==> src/rtl/add_issue_pkg.sv <==
// rtl/add_issue_pkg.sv - shared widths, result record and FSM encodings for the adder issue controller
package add_issue_pkg;

    localparam int ADD_WIDTH = 16;
    localparam int ADD_LAT   = 4;
    localparam int ADD_DEPTH = 4;
    localparam int ADD_TAGW  = 4;

    typedef struct packed {
        logic [ADD_WIDTH-1:0] s;
        logic                 cout;
        logic [ADD_TAGW-1:0]  tag;
    } result_t;

    typedef logic [1:0] state_t;

    localparam state_t ST_IDLE       = 2'd0;
    localparam state_t ST_RUN        = 2'd1;
    localparam state_t ST_CHAIN_WAIT = 2'd2;

endpackage

==> src/rtl/add_issue_ctrl_result_fifo.sv <==
// rtl/add_issue_ctrl_result_fifo.sv - synchronous result FIFO, head entry always visible on data_out
module result_fifo
    import add_issue_pkg::*;
#(
    parameter int DEPTH = ADD_DEPTH,
    localparam int AW   = $clog2(DEPTH),
    localparam int CW   = $clog2(DEPTH + 1)
) (
    input  logic          clk,
    input  logic          rst_n,
    input  logic          push,
    input  logic          pop,
    input  result_t       data_in,
    output result_t       data_out,
    output logic          full,
    output logic          empty,
    output logic [CW-1:0] count
);

    logic [AW-1:0] wr_ptr_q, wr_ptr_d;
    logic [AW-1:0] rd_ptr_q, rd_ptr_d;
    logic [CW-1:0] count_q, count_d;
    result_t       mem_q [DEPTH];
    result_t       mem_d [DEPTH];
    logic          do_push;
    logic          do_pop;

    // Pop only real entries; a push into a full FIFO is allowed when a pop frees the slot in the same cycle
    always_comb begin
        do_pop   = pop && !empty;
        do_push  = push && (!full || do_pop);
        wr_ptr_d = do_push ? wr_ptr_q + AW'(1) : wr_ptr_q;
        rd_ptr_d = do_pop ? rd_ptr_q + AW'(1) : rd_ptr_q;
        count_d  = count_q + CW'(do_push) - CW'(do_pop);
        for (int i = 0; i < DEPTH; i++) begin
            mem_d[i] = mem_q[i];
        end
        if (do_push) begin
            mem_d[wr_ptr_q] = data_in;
        end
    end

    // Storage is cleared on reset so the head reads as zero while empty after reset
    always_ff @(posedge clk) begin
        if (!rst_n) begin
            wr_ptr_q <= '0;
            rd_ptr_q <= '0;
            count_q  <= '0;
            for (int i = 0; i < DEPTH; i++) begin
                mem_q[i] <= '0;
            end
        end else begin
            wr_ptr_q <= wr_ptr_d;
            rd_ptr_q <= rd_ptr_d;
            count_q  <= count_d;
            for (int i = 0; i < DEPTH; i++) begin
                mem_q[i] <= mem_d[i];
            end
        end
    end

    assign data_out = mem_q[rd_ptr_q];
    assign full     = (count_q == CW'(DEPTH));
    assign empty    = (count_q == '0);
    assign count    = count_q;

endmodule

==> src/rtl/add_issue_ctrl.sv <==
// rtl/add_issue_ctrl.sv - credit-based issue/retire controller wrapped around a fixed-latency pipelined adder
module add_issue_ctrl
    import add_issue_pkg::*;
#(
    parameter int WIDTH = ADD_WIDTH,
    parameter int LAT   = ADD_LAT,
    parameter int DEPTH = ADD_DEPTH,
    parameter int TAGW  = ADD_TAGW
) (
    input  logic             clk,
    input  logic             rst_n,
    input  logic             in_valid,
    output logic             in_ready,
    input  logic [WIDTH-1:0] in_a,
    input  logic [WIDTH-1:0] in_b,
    input  logic             in_cin,
    input  logic             in_chain,
    input  logic [TAGW-1:0]  in_tag,
    output logic [WIDTH-1:0] add_a,
    output logic [WIDTH-1:0] add_b,
    output logic             add_cin,
    input  logic [WIDTH-1:0] add_s,
    input  logic             add_cout,
    output logic             out_valid,
    input  logic             out_ready,
    output logic [WIDTH-1:0] out_s,
    output logic             out_cout,
    output logic [TAGW-1:0]  out_tag
);

    localparam int IFW = $clog2(LAT + 2);
    localparam int CW  = $clog2(DEPTH + 1);

    state_t                 state_q, state_d;
    logic [WIDTH-1:0]       add_a_q, add_a_d;
    logic [WIDTH-1:0]       add_b_q, add_b_d;
    logic                   add_cin_q, add_cin_d;
    logic [LAT:0]           pipe_v_q, pipe_v_d;
    logic [LAT:0][TAGW-1:0] pipe_tag_q, pipe_tag_d;
    logic                   last_cout_q, last_cout_d;

    logic [IFW-1:0]         inflight;
    logic                   credit_ok;
    logic                   chain_block;
    logic                   ready_w;
    logic                   accept;
    logic                   fifo_push;
    logic                   fifo_full;
    logic                   fifo_empty;
    logic [CW-1:0]          fifo_count;
    result_t                fifo_in;
    result_t                fifo_out;

    // Credit: every in-flight op owns a FIFO slot, since the adder cannot be stalled
    always_comb begin
        inflight = '0;
        for (int i = 0; i <= LAT; i++) begin
            inflight = inflight + IFW'(pipe_v_q[i]);
        end
        credit_ok   = (int'(fifo_count) + int'(inflight)) < DEPTH;
        chain_block = in_valid && in_chain && (inflight != '0);
    end

    // Issue FSM: a chained request waits until the previous result has retired and updated last_cout
    always_comb begin
        state_d = state_q;
        ready_w = 1'b0;
        case (state_q)
            ST_IDLE, ST_RUN: begin
                ready_w = credit_ok && !chain_block;
                if (chain_block) begin
                    state_d = ST_CHAIN_WAIT;
                end else if (in_valid && ready_w) begin
                    state_d = ST_RUN;
                end else if (state_q == ST_RUN && pipe_v_q[LAT-1:0] == '0) begin
                    state_d = ST_IDLE;
                end
            end
            ST_CHAIN_WAIT: begin
                ready_w = (inflight == '0) && credit_ok;
                if (in_valid && ready_w) begin
                    state_d = ST_RUN;
                end
            end
            default: state_d = ST_IDLE;
        endcase
    end

    assign in_ready = rst_n && ready_w;
    assign accept   = in_valid && in_ready;

    // Operand registers, tag/valid pipe aligned with adder latency, and retire capture
    always_comb begin
        add_a_d     = accept ? in_a : add_a_q;
        add_b_d     = accept ? in_b : add_b_q;
        add_cin_d   = accept ? (in_chain ? last_cout_q : in_cin) : add_cin_q;
        pipe_v_d    = {pipe_v_q[LAT-1:0], accept};
        pipe_tag_d  = {pipe_tag_q[LAT-1:0], in_tag};
        fifo_push   = pipe_v_q[LAT];
        fifo_in     = '{s: add_s, cout: add_cout, tag: pipe_tag_q[LAT]};
        last_cout_d = fifo_push ? add_cout : last_cout_q;
    end

    // State update; reset clears the pipe valids so stale adder outputs are never captured
    always_ff @(posedge clk) begin
        if (!rst_n) begin
            state_q     <= ST_IDLE;
            add_a_q     <= '0;
            add_b_q     <= '0;
            add_cin_q   <= 1'b0;
            pipe_v_q    <= '0;
            pipe_tag_q  <= '0;
            last_cout_q <= 1'b0;
        end else begin
            state_q     <= state_d;
            add_a_q     <= add_a_d;
            add_b_q     <= add_b_d;
            add_cin_q   <= add_cin_d;
            pipe_v_q    <= pipe_v_d;
            pipe_tag_q  <= pipe_tag_d;
            last_cout_q <= last_cout_d;
        end
    end

    result_fifo #(.DEPTH(DEPTH)) u_fifo (
        .clk      (clk),
        .rst_n    (rst_n),
        .push     (fifo_push),
        .pop      (out_valid && out_ready),
        .data_in  (fifo_in),
        .data_out (fifo_out),
        .full     (fifo_full),
        .empty    (fifo_empty),
        .count    (fifo_count)
    );

    assign add_a     = add_a_q;
    assign add_b     = add_b_q;
    assign add_cin   = add_cin_q;
    assign out_valid = !fifo_empty;
    assign out_s     = fifo_out.s;
    assign out_cout  = fifo_out.cout;
    assign out_tag   = fifo_out.tag;

endmodule
==> config.mk <==
export PLATFORM = asap7
export DESIGN_NAME = add_issue_ctrl
export DESIGN_NICKNAME = d
export VERILOG_FILES = /design/src/rtl/add_issue_pkg.sv /design/src/rtl/add_issue_ctrl_result_fifo.sv /design/src/rtl/add_issue_ctrl.sv
export SDC_FILE = /design/constraint.sdc
export NUM_CORES = 1
export LEC_CHECK = 0
export BUFFER_PORTS_ARGS = -buffer_cell BUFx2_ASAP7_75t_R
export CAP_MARGIN = 30
export CORE_UTILIZATION = 46
export CORNER = WC
export CTS_CLUSTER_DIAMETER = 25
export DETAILED_ROUTE_END_ITERATION = 8
export PLACE_DENSITY = 0.68
export SLEW_MARGIN = 20
export SYNTH_ARGS = -nofsm -noshare
export SYNTH_HDL_FRONTEND = slang
export SYNTH_SLANG_ARGS = --single-unit
==> constraint.sdc <==
# times in ps, capacitances in fF
create_clock -name clk -period 690 [get_ports clk]
set_input_delay 138 -clock clk [delete_from_list [all_inputs] [get_ports clk]]
set_output_delay 138 -clock clk [all_outputs]
set_load 1 [all_outputs]
* After elaboration in Yosys (flattened, before gate mapping) *
Memory sizes are Yosys's and may differ from the RTL's. A register that Yosys moved wholly into a read port is not among the register bits.
Cells that the tools add are included.

word-level totals
  output and inout bits = 56
  memories = 1
  memory bits (writable) = 84
  word-level logic and storage cells = 80
  bits in registers = 68

memories
  memory        depth  bits a word  rd ports  clocked after Yosys merged registers in  write ports  RTL line                          RTL
  u_fifo.mem_q  4      21           5         1                                        4            add_issue_ctrl_result_fifo.sv:23  result_t mem_q [DEPTH];

operators by class
  magnitude comparators = 3
  muxes and demuxes = 19
  reduce and logical (&&, ||, !) cells = 24
  add/sub/neg operators = 9
  bitwise logic cells = 5
  eq/ne operators = 5

operator list
  cell                                                      number
  2-to-1 mux 21 bit                                         5
  bitwise mux 84 bit                                        1
  2-to-1 mux 84 bit                                         1
  demux 21 bit (select 2 bit)                               1
  logical AND 1 bit                                         13
  2-to-1 mux 2 bit                                          6
  adder 3 x 1 -> 3 bit                                      3
  logical NOT 3 bit                                         2
  adder 2 x 1 -> 2 bit, second input constant               2
  adder 3 x 3 -> 4 bit                                      1
  logical NOT 4 bit                                         1
  < comparator 4 x 3 -> 1 bit, second input constant        1
  != test 4 bit, second input constant                      1
  OR 1 bit                                                  4
  one-hot mux 2 bit (2 select lines)                        1
  adder 2 x 1 -> 3 bit                                      1
  == test 3 bit, second input constant                      1
  greater-or-equal comparator 3 bit, second input constant  1
  logical NOT 1 bit                                         3
  < comparator 3 x 1 -> 1 bit, second input constant        1
  2-to-1 mux 1 bit                                          3
  inverter 2 -> 3 bit                                       1
  nonzero test 3 bit                                        1
  subtractor 3 x 1 -> 3 bit                                 1
  9 further kinds                                           9

* Logic depth before layout (Yosys ltp) *
Gate-level depths: netlist of the first run.

  depth after elaboration = 12
  mapped depth = 9
  depth with buffers taken out = 8

* By module *
From an unflattened synthesis of the first run, not the netlist that was laid out.

unflattened totals
  cells, all modules = 847
  area total of the unflattened synthesis = 107.892 µm²

modules (own cells, without submodules)
  module          cells each  area an instance (µm²)  times used  seq. area each (µm²)
  result_fifo     600         73.950                  1           27.119
  add_issue_ctrl  247         33.942                  1           17.788

* Least setup slack after synthesis of the first run *
OpenSTA, ideal clock, no wires.

  path type = register to output
  from = register pipe_v_q[1]
  to = output in_ready
  data required time = 552.0 ps
  cell stages (with the launch flop) = 8
  setup slack = 20.3 ps
  arrival = 531.7 ps
  cell sequence = DFFHQNx1 FAx1 FAx1 AND2x2 AO32x1 OA21x2 OA211x2 BUFx2

on the way
  word-level cells in the longest chain between the ends = 10
  elaborated cells between the ends (all ways) = 14
  classes of those cells = add/sub: 5; order compare: 1; mux: 1; reduce/logical: 7

ends and longest elaborated chain
  element                                                       RTL line               RTL
  from (decl)                                                   add_issue_ctrl.sv:38   logic [LAT:0] pipe_v_q, pipe_v_d;
  from (signal assigned)                                        add_issue_ctrl.sv:119  pipe_v_q <= pipe_v_d;
  adder 1 x 1 -> 2 bit (*)                                      add_issue_ctrl.sv:58   inflight = inflight + IFW'(pipe_v_q[i]);
  adder 2 x 1 -> 3 bit (*)                                      add_issue_ctrl.sv:58
  adder 3 x 1 -> 3 bit (*) (2 in series)                        add_issue_ctrl.sv:58
  branches (longest 4 deep; another with adder 3 x 3 -> 4 bit)  n/a
  one-hot mux 1 bit (2 select lines) (*)                        add_issue_ctrl.sv:68   case (state_q)
  logical AND 1 bit (*)                                         add_issue_ctrl.sv:89   assign in_ready = rst_n && ready_w;
  to (decl)                                                     add_issue_ctrl.sv:13   output logic in_ready,

Mark *: on every way between the ends.

* Worst setup path after layout of the first run *
Ends and elaborated chain as after synthesis.

==> reports/results.txt, run 1 <==
pwr dens = 4700 nW/µm²
die footprint = 299 µm²
Final ANT Viol Nets = 0
hold depth = 2
Layout fillers = 1197
synthesized area = 108 µm²
FMAX = 1300 MHz
Final Hold Fails = 0
DRC = 0
sw frac = 0.263
Max Slew Vio Count = 0
worst clock skew = 7.71 ps
port bufs = 114
P_sw = 0.000140 W
Ports = 115
fraction of layout instances using a drive strength above 1 = 0.402
Yosys top cell area share = 0.418
LEAKAGE = 1600 nW
M4 wire length = 167 µm
antenna cells = 0
final worst setup slack = -81.7 ps
GRT Util Overall = 0.0714
Max-Cap Viols = 0
die height = 17.3 µm
status = finished, violations left
fin crit share = 1.12
vias per cell = 6.62
Synth Area per Inst = 0.123 µm²
CTS Root Cell = BUFx4
critical path arrival = 634 ps
Worst Setup End Kind = output pin
worst slew pin tran = 239 ps
Yosys cell types = 27
placed cell areas = 107 µm²
worst vdd rail ir drop = 2.15 mV
r2r worst-path depth = 9
Worst Path Required = 552 ps
Max transition margin = 0.254
DR iter-0 viols = 134
critical path peak fanout = 3
Syn Inst Count = 872
Crit Reg-Reg Startpoint = pipe_v_q[1]
# setup viols final = 1
Comb pwr share = 0.185
vias post-DR = 6616
clk sink count = 154
Tmin final = 772 ps
reg-to-reg critical path endpoint = state_q[1]
Seq cells post-synth = 154
register cell area after layout = 44.9 µm²
routed wl M3 = 795 µm
critical path class = register to output pin
post-layout util = 0.492
core area = 230 µm²
Post-synth top flop = DFFHQNx1
vias in the first global route = 6298
synth top area cells = DFFHQNx1 42%, OA211x2 12%, NAND2x1 8.8%
post-synthesis sequential area ratio = 0.418
final instance area = 113 µm²
synth-to-layout area growth = 5.30%
clock share of power = 0.369
grt ovf = 0
die extent in x = 17.3 µm
Hold WC Path Type = input port to register
global-route wire length before repair = 2840 µm
Power Internal = 0.000391 W
Flop pwr share = 0.446
footprint of the multi-input gates = 44.4 µm²
wire length on M2 = 707 µm
largest net degree at the start of global routing = 116
RSZ-0062 raised after global routing = true
CTS H-tree lvls = 4
worst hold slack = 42.5 ps
routability cong. = 0.527
initial core utilization = 0.467
Detailed Place HPWL = 1080 µm
ys async rst share = 0
Final Power = 0.000532 W
Detailed Route WL = 1720 µm
Hold Crit Start = in_tag[3]
Ys Warns = 1
clock buffer count from CTS = 17
internal reg-to-reg setup slack = 32 ps
clk buf depth = 2
Setup TNS = -81.7 ps
drt first pass iters = 3
Min-Delay Endpoint = pipe_tag_d[7]
Worst Setup Start Kind = register
num rows = 56
syn nets = 934
CTS tree = done
violated checks = negative setup slack
Yosys top cell by area = DFFHQNx1
WL/cell = 1.72 µm
CTS clock-pin slew for the worst setup and hold paths = 24 ps
nets = 936
Clock Latency Late Sink = 123 ps
## repair_timing
| item | 4_1_cts | 5_1_grt |
|---|---|---|
| endpoints found under the setup margin | 34 | 8 |
| setup buffers | 4 | 0 |
| gates cloned | 0 | 0 |
| hold buffers | 0 | 0 |
| pin swaps | 5 | 2 |
| gates resized for setup | 1 | 3 |
## cell families (layout without fill, tap and decap cells)
kind of cell,after synthesis,after routing,share of synthesized area
AO/OA/AOI/OAI,199,199,0.195
XOR/XNOR,5,5,0.00746
adder cells (fa/ha/maj),3,3,0.00569
buffers and inverters,262,277,0.169
flip-flops,154,154,0.418
AND/OR/NAND/NOR,249,249,0.206
## per-layer routing
layer / share of wire / vias to the layer above / track usage
M1: - / 2731 / -
M2: 0.41 / 3512 / 0.159
M3: 0.46 / 311 / 0.137
M4: 0.097 / 62 / 0.0374
M5: 0.029 / 0 / 0.0181
M6: 0 / 0 / 0
M7: 0 / - / 0
## cell usage after synthesis (all sizes together) (2+ instances only)
library cell / n
DFFHQN: 154
OA21: 2
FA: 3
NAND3: 2
NOR2: 23
AND3: 37
NAND2: 108
XNOR2: 5
BUF: 150
AO21: 80
INV: 112
OA211: 113
OR2: 3
OR3: 5
AND2: 67
## how the worst max path moves through the flow
stage	to	depth (start not counted)	slack (ps)	from
2_1_floorplan	in_ready	7	20	pipe_v_q[1]
3_3_place_gp	add_cin	9	-17	pipe_v_q[1]
3_5_place_dp	add_cin	9	-26	pipe_v_q[1]
4_1_cts	in_ready	7	-89	pipe_v_q[0]
5_1_grt	in_ready	7	-113	pipe_v_q[1]
6_report	in_ready	7	-82	pipe_v_q[1]
## state kept, by name (all words and copies together), names as in the netlist, named ones only
| register | cells |
|---|---|
| add_a | 16 |
| add_b | 16 |
| add_cin | 1 |
| fifo_in | 4 |
| last_cout_q | 1 |
| pipe_tag_d | 16 |
| pipe_v_q | 5 |
| state_q | 2 |
| u_fifo.count | 3 |
| u_fifo.mem_q | 84 |
| u_fifo.rd_ptr_q | 2 |
| u_fifo.wr_ptr_q | 2 |
## power groups by stage
stage / logic [W] / registers [W] / clock network (W)
CTS: 0.0000991 / 0.000238 / 0.000199
global placement: 0.0000975 / 0.000245 / 0
finish: 0.0000985 / 0.000238 / 0.000196
floorplan: 0.0000808 / 0.000243 / 0
global route: 0.000105 / 0.000238 / 0.000206
detailed placement: 0.0000980 / 0.000245 / 0
## stage by stage
step	setup WS (ps)	cells
detailed placement	-26.3	963
global route	-113	999
global placement	-16.6	963
CTS	-88.8	999
floorplan	20.3	872
finish	-81.7	999
## critical path, cell delays in order (launching register included)
cell      delay [ps]
DFFHQNx1          94
FAx1              93
FAx1             100
BUFx2             47
OR2x2             37
OA211x2           55
OA211x2           53
BUFx3             32
## cell usage in the layout, fill, tap and decap left out, types with 2 or more instances in the layout
master | synthesis | routed
INVx6 | 0 | 3
BUFx10 | 0 | 17
NAND3x1 | 2 | 2
DFFHQNx1 | 154 | 153
INVx1 | 112 | 112
BUFx2 | 41 | 123
BUFx4 | 0 | 3
BUFx3 | 94 | 3
AND3x1 | 37 | 37
NAND2x1 | 108 | 108
XNOR2x2 | 5 | 5
BUFx6f | 11 | 4
AO21x1 | 80 | 80
OR3x1 | 5 | 5
FAx1 | 3 | 3
INVx5 | 0 | 2
NOR2x1 | 23 | 23
BUFx24 | 0 | 2
OA21x2 | 2 | 2
AND2x2 | 67 | 67
INVx3 | 0 | 6
OR2x2 | 2 | 2
OA211x2 | 113 | 113
## cell type report
| type | instances | share of cell area |
|---|---|---|
| sequential | 154 | 0.397 |
| tap | 112 | 0.0288 |
| inverter | 112 | 0.0433 |
| clock buffer | 21 | 0.0391 |
| clock inverter | 11 | 0.00876 |
| timing repair buffer | 133 | 0.0907 |
| multi-input combinational | 456 | 0.392 |
No activity file was read; power rests on OpenSTA's default activity.
==> run 2, diff against run 1 <==
Settings changed: CELL_PAD_IN_SITES_DETAIL_PLACEMENT set to 0, CELL_PAD_IN_SITES_GLOBAL_PLACEMENT set to 1, PLACE_DENSITY 0.68 to 0.82, RECOVER_POWER set to 25.
==> run 2 against run 1 <==
The run ends with max-slew violations, negative setup slack unresolved. Clock power is 12% higher. Clock skew is 1.4 ps higher. Non-clock buffer count is 2 higher. Sequential power hardly changed. Largest cell class unchanged. Largest power group unchanged.
==> reports/results.txt, run 2 (synthesis results as in run 1) <==
Final Hold Fails = 0
# setup viols final = 1
pwr dens = 4860 nW/µm²
global-route wire length before repair = 2810 µm
routability cong. = 0.528
most common cell after layout, fill and taps aside = DFFHQNx1
worst hold slack = 43.2 ps
clock share of power = 0.393
nets = 938
critical path peak fanout = 5
initial core utilization = 0.467
Clock Latency Late Sink = 123 ps
clk buf depth = 2
violated checks = max-slew violations, negative setup slack
Tmin final = 787 ps
num rows = 56
final instance area = 114 µm²
vias per cell = 6.43
max reg flops = 84
footprint of the multi-input gates = 44.5 µm²
worst clock skew = 9.10 ps
critical path class = register to output pin
CP max stage cell = FAx1
Hold WC Path Type = input port to register
CTS Root Cell = BUFx4
CTS tree = done
fraction of layout instances using a drive strength above 1 = 0.404
DR iter-0 viols = 214
Max Slew Vio Count = 99
worst slew pin tran = 430 ps
largest net degree at the start of global routing = 99
dpl ws = -28.4 ps
placed cell areas = 107 µm²
Final Power = 0.000556 W
die height = 17.3 µm
CTS H-tree lvls = 4
core area = 230 µm²
synth-to-layout area growth = 6.35%
register cell area after layout = 44.9 µm²
vias post-DR = 6434
fin crit share = 1.14
most frequent cells in the layout = 153 x DFFHQNx1, 124 x BUFx2, 113 x OA211x2
Max transition margin = -0.343
status = finished, violations left
clock buffer count from CTS = 17
die footprint = 299 µm²
CTS clock-pin slew for the worst setup and hold paths = 24 ps
WL/cell = 1.69 µm
Ports = 115
grt ovf = 0
DRC = 0
final worst setup slack = -96.8 ps
RSZ-0062 raised after global routing = true
P_sw = 0.000134 W
FMAX = 1270 MHz
Worst Setup End Kind = output pin
critical path arrival = 649 ps
worst-path cell chain = FAx1, FAx1, BUFx3, OR2x2, OA211x2, OA211x2, BUFx3
Detailed Route WL = 1690 µm
sw frac = 0.242
antenna cells = 0
clk sink count = 154
Worst Setup Start Kind = register
Flop pwr share = 0.429
Detailed Place HPWL = 1090 µm
Worst Path Required = 552 ps
Final ANT Viol Nets = 0
vias in the first global route = 6160
Layout fillers = 1164
Power Internal = 0.000420 W
post-layout util = 0.497
GRT Util Overall = 0.0711
port bufs = 114
Worst path max stage delay = 118 ps
worst vdd rail ir drop = 1.66 mV
Top reg by flops = u_fifo.mem_q
die extent in x = 17.3 µm
drt first pass iters = 3
LEAKAGE = 1620 nW
Max-Cap Viols = 0
Comb pwr share = 0.178
## run 2: cell count changes in the layout (fill, tap and decap cells not counted), moves of 3 or more
cell / delta
BUFx10: +3
BUFx3: +4
INVx3: -4
INVx6: -3
## run 2: worst max-delay path: cells and delay by family (launching register included)
| family | cells | cell delay, ps |
|---|---|---|
| AND/OR/NAND/NOR | 1 | 36 |
| adder cells (fa/ha/maj) | 2 | 211 |
| buffers and inverters | 2 | 75 |
| flip-flops | 1 | 94 |
| AO/OA/AOI/OAI | 2 | 108 |
## run 2: final timing paths
kind,start,end,slack [ps],cells past startpoint
hold reg to reg,pipe_tag_d[10],pipe_tag_d[14],83,2
hold / removal,in_tag[0],pipe_tag_d[4],43,2
setup / recovery,pipe_v_q[1],in_ready,-97,7
setup reg to reg,pipe_v_q[1],state_q[1],20,9
## run 2: per-stage QoR
stage / cells / setup TNS (ps)
after floorplan: 872 / 0
after global placement: 965 / -16.0
after detailed placement: 965 / -371
after CTS: 999 / -108
after global routing: 1000 / -126
final: 1000 / -96.8
## run 2: power by group through the flow
stage,sequential (W),clock (W),combinational [W]
floorplan,0.000243,0,0.0000808
finish,0.000238,0.000219,0.0000988
CTS,0.000238,0.000221,0.0000992
detailed placement,0.000245,0,0.0000978
global placement,0.000245,0,0.0000974
global route,0.000239,0.000228,0.000106
## run 2: metal layers
metal  global-route usage  vias to the layer above  wire length [µm]
M7                      0                        -                 0
M1                      -                     2734                 -
M2                  0.163                     3347               700
M3                  0.133                      297               769
M5                 0.0186                        0                46
M4                 0.0356                       56               172
M6                      0                        0                 0
## run 2: what timing repair did
item	in CTS	in global routing
hold buffers	0	0
setup buffers	3	1
resized for setup	2	7
pin swaps	5	2
setup endpoints to repair	34	35
## run 2: cell type report
cell class / count / share of cell area
tap: 112 / 0.0286
sequential: 154 / 0.393
timing repair buffer: 135 / 0.0908
clock buffer: 27 / 0.0507
inverter: 112 / 0.0428
multi-input combinational: 456 / 0.389
clock inverter: 4 / 0.00497
==> run 3, diff against run 2 <==
--- a/constraint.sdc
+++ b/constraint.sdc
@@ -4,2 +4,2 @@
 set_output_delay 138 -clock clk [all_outputs]
-set_load 1 [all_outputs]
+set_load 10 [all_outputs]
==> run 3 against run 2 <==
Power grew 7.0%. Worst setup slack lost 18 ps. Via count is 1.5% higher. The flow still finishes with violations (max-slew violations, negative setup slack). Flip-flop and latch count is the same. Global-route usage about the same. First-iteration DRC count shrank 60%. Maximum frequency fell by 2.3%. Combinational power grew 38%.
==> reports/results.txt, run 3 (synthesis results as in run 1) <==
routability cong. = 0.523
worst slew pin tran = 499 ps
CTS Root Cell = BUFx4
critical path arrival = 667 ps
CP max stage cell = FAx1
antenna cells = 0
LEAKAGE = 1620 nW
Final ANT Viol Nets = 0
CP Buf/Inv Count = 2
post-layout util = 0.495
Clock Latency Late Sink = 125 ps
final instance area = 114 µm²
nets = 935
RSZ-0062 raised after global routing = true
sw frac = 0.286
port bufs = 114
CTS tree = done
fin cells = 998
Top Family by Delay on Critical Path = adder cells
critical path peak fanout = 4
Detailed Place HPWL = 1050 µm
M4 wire length = 182 µm
critical path class = register to output pin
final worst setup slack = -115 ps
drt first pass iters = 5
DRC = 0
largest net degree at the start of global routing = 116
Max transition margin = -0.559
routed wl M3 = 802 µm
fraction of layout instances using a drive strength above 1 = 0.402
wire length on M2 = 683 µm
Top reg by flops = u_fifo.mem_q
clock buffer count from CTS = 17
status = finished, violations left
Layout fillers = 1224
clk sink count = 154
Worst Path Required = 552 ps
global-route wire length before repair = 2810 µm
die height = 17.3 µm
Flop pwr share = 0.398
# setup viols final = 1
FMAX = 1240 MHz
Worst path max stage delay = 112 ps
violated checks = max-slew violations, negative setup slack
fin crit share = 1.17
Comb pwr share = 0.228
Final Hold Fails = 0
core area = 230 µm²
Detailed Route WL = 1710 µm
Hold WC Path Type = input port to register
P_sw = 0.000170 W
die extent in x = 17.3 µm
pwr dens = 5220 nW/µm²
vias post-DR = 6532
worst vdd rail ir drop = 1.46 mV
CTS clock-pin slew for the worst setup and hold paths = 24 ps
Power Internal = 0.000423 W
Tmin final = 805 ps
Max-Cap Viols = 0
vias in the first global route = 6165
num rows = 56
most common cell after layout, fill and taps aside = DFFHQNx1
Post-Place Cells = 962
DR iter-0 viols = 85
Ports = 115
worst clock skew = 8.90 ps
placed cell areas = 107 µm²
vias per cell = 6.55
Max Slew Vio Count = 116
initial core utilization = 0.467
die footprint = 299 µm²
clock share of power = 0.374
worst-path cell chain = FAx1, FAx1, BUFx2, OR2x2, OA211x2, OA211x2, BUFx6f
Worst Setup End Kind = output pin
Worst Setup Start Kind = register
clk buf depth = 2
max reg flops = 84
CTS H-tree lvls = 4
most frequent cells in the layout = 153 x DFFHQNx1, 126 x BUFx2, 113 x OA211x2
grt ovf = 0
synth-to-layout area growth = 5.97%
WL/cell = 1.72 µm
GRT Util Overall = 0.0713
run 3: cell count changes in the layout (fill, tap and decap cells not counted):
| cell | delta |
|---|---|
| NAND2x1 | +1 |
| BUFx10 | -3 |
| BUFx2 | +2 |
| BUFx24 | +1 |
| INVx6 | +1 |
| BUFx4f | +2 |
| NAND2x2 | -1 |
| CKINVDCx5p33 | -1 |
| BUFx3 | -4 |
run 3: path summary, 6_finish.rpt:
kind | from | endpoint | slack, ps | cells past startpoint
max | pipe_v_q[0] | in_ready | -115 | 7
max reg2reg | pipe_v_q[0] | state_q[1] | 17 | 9
min | in_tag[0] | pipe_tag_d[4] | 43 | 2
min reg2reg | pipe_tag_d[14] | pipe_tag_d[18] | 84 | 2
run 3: stage by stage:
stage,hold slack [ps],worst slack (ps),power [W],TNS [ps]
after floorplan,90.0,1.81,0.000359,0
after global placement,90.2,-8.24,0.000378,-8.24
after detailed placement,90.6,-20.5,0.000378,-20.5
after CTS,38.7,-112,0.000597,-112
after global routing,32.9,-141,0.000611,-142
final,42.7,-115,0.000594,-115
run 3: worst reg2reg max path, stage delays in order (launching register included):
cell and delay (ps):
DFFHQNx1 94, FAx1 100, FAx1 112, BUFx2 49, OR2x2 37, OA211x2 55
OA211x2 65, BUFx12f 44, OR3x1 51, OA211x2 53
run 3: area by class of cell:
type / count / area [µm²] / share of cell area
Inverter: 112 / 4.90 / 0.0430
Clock buffer: 28 / 5.93 / 0.0521
Timing Repair Buffer: 132 / 10.1 / 0.0887
Clock inverter: 4 / 0.365 / 0.00320
Tap cell: 112 / 3.27 / 0.0287
Sequential cell: 154 / 44.9 / 0.394
Multi-Input combinational cell: 456 / 44.4 / 0.390
run 3: routing by layer:
metal | GRT usage | share of wire | vias to the layer above
M1 | - | - | 2729
M2 | 0.158 | 0.40 | 3416
M3 | 0.136 | 0.47 | 324
M4 | 0.0356 | 0.11 | 63
M5 | 0.0209 | 0.027 | 0
M6 | 0 | 0 | 0
M7 | 0 | 0 | -
run 3: power by group through the flow:
stage,clock network [W],registers [W],logic [W]
after CTS,0.000225,0.000236,0.000136
after floorplan,0,0.000243,0.000116
after global placement,0,0.000243,0.000134
after detailed placement,0,0.000243,0.000135
final,0.000222,0.000236,0.000136
after global routing,0.000232,0.000237,0.000142
run 3: timing repair:
| action | CTS | global route |
|---|---|---|
| setup endpoints to repair | 2 | 35 |
| hold buffers | 0 | 0 |
| setup buffers | 4 | 0 |
| pin swaps | 5 | 1 |
| resized for setup | 3 | 3 |
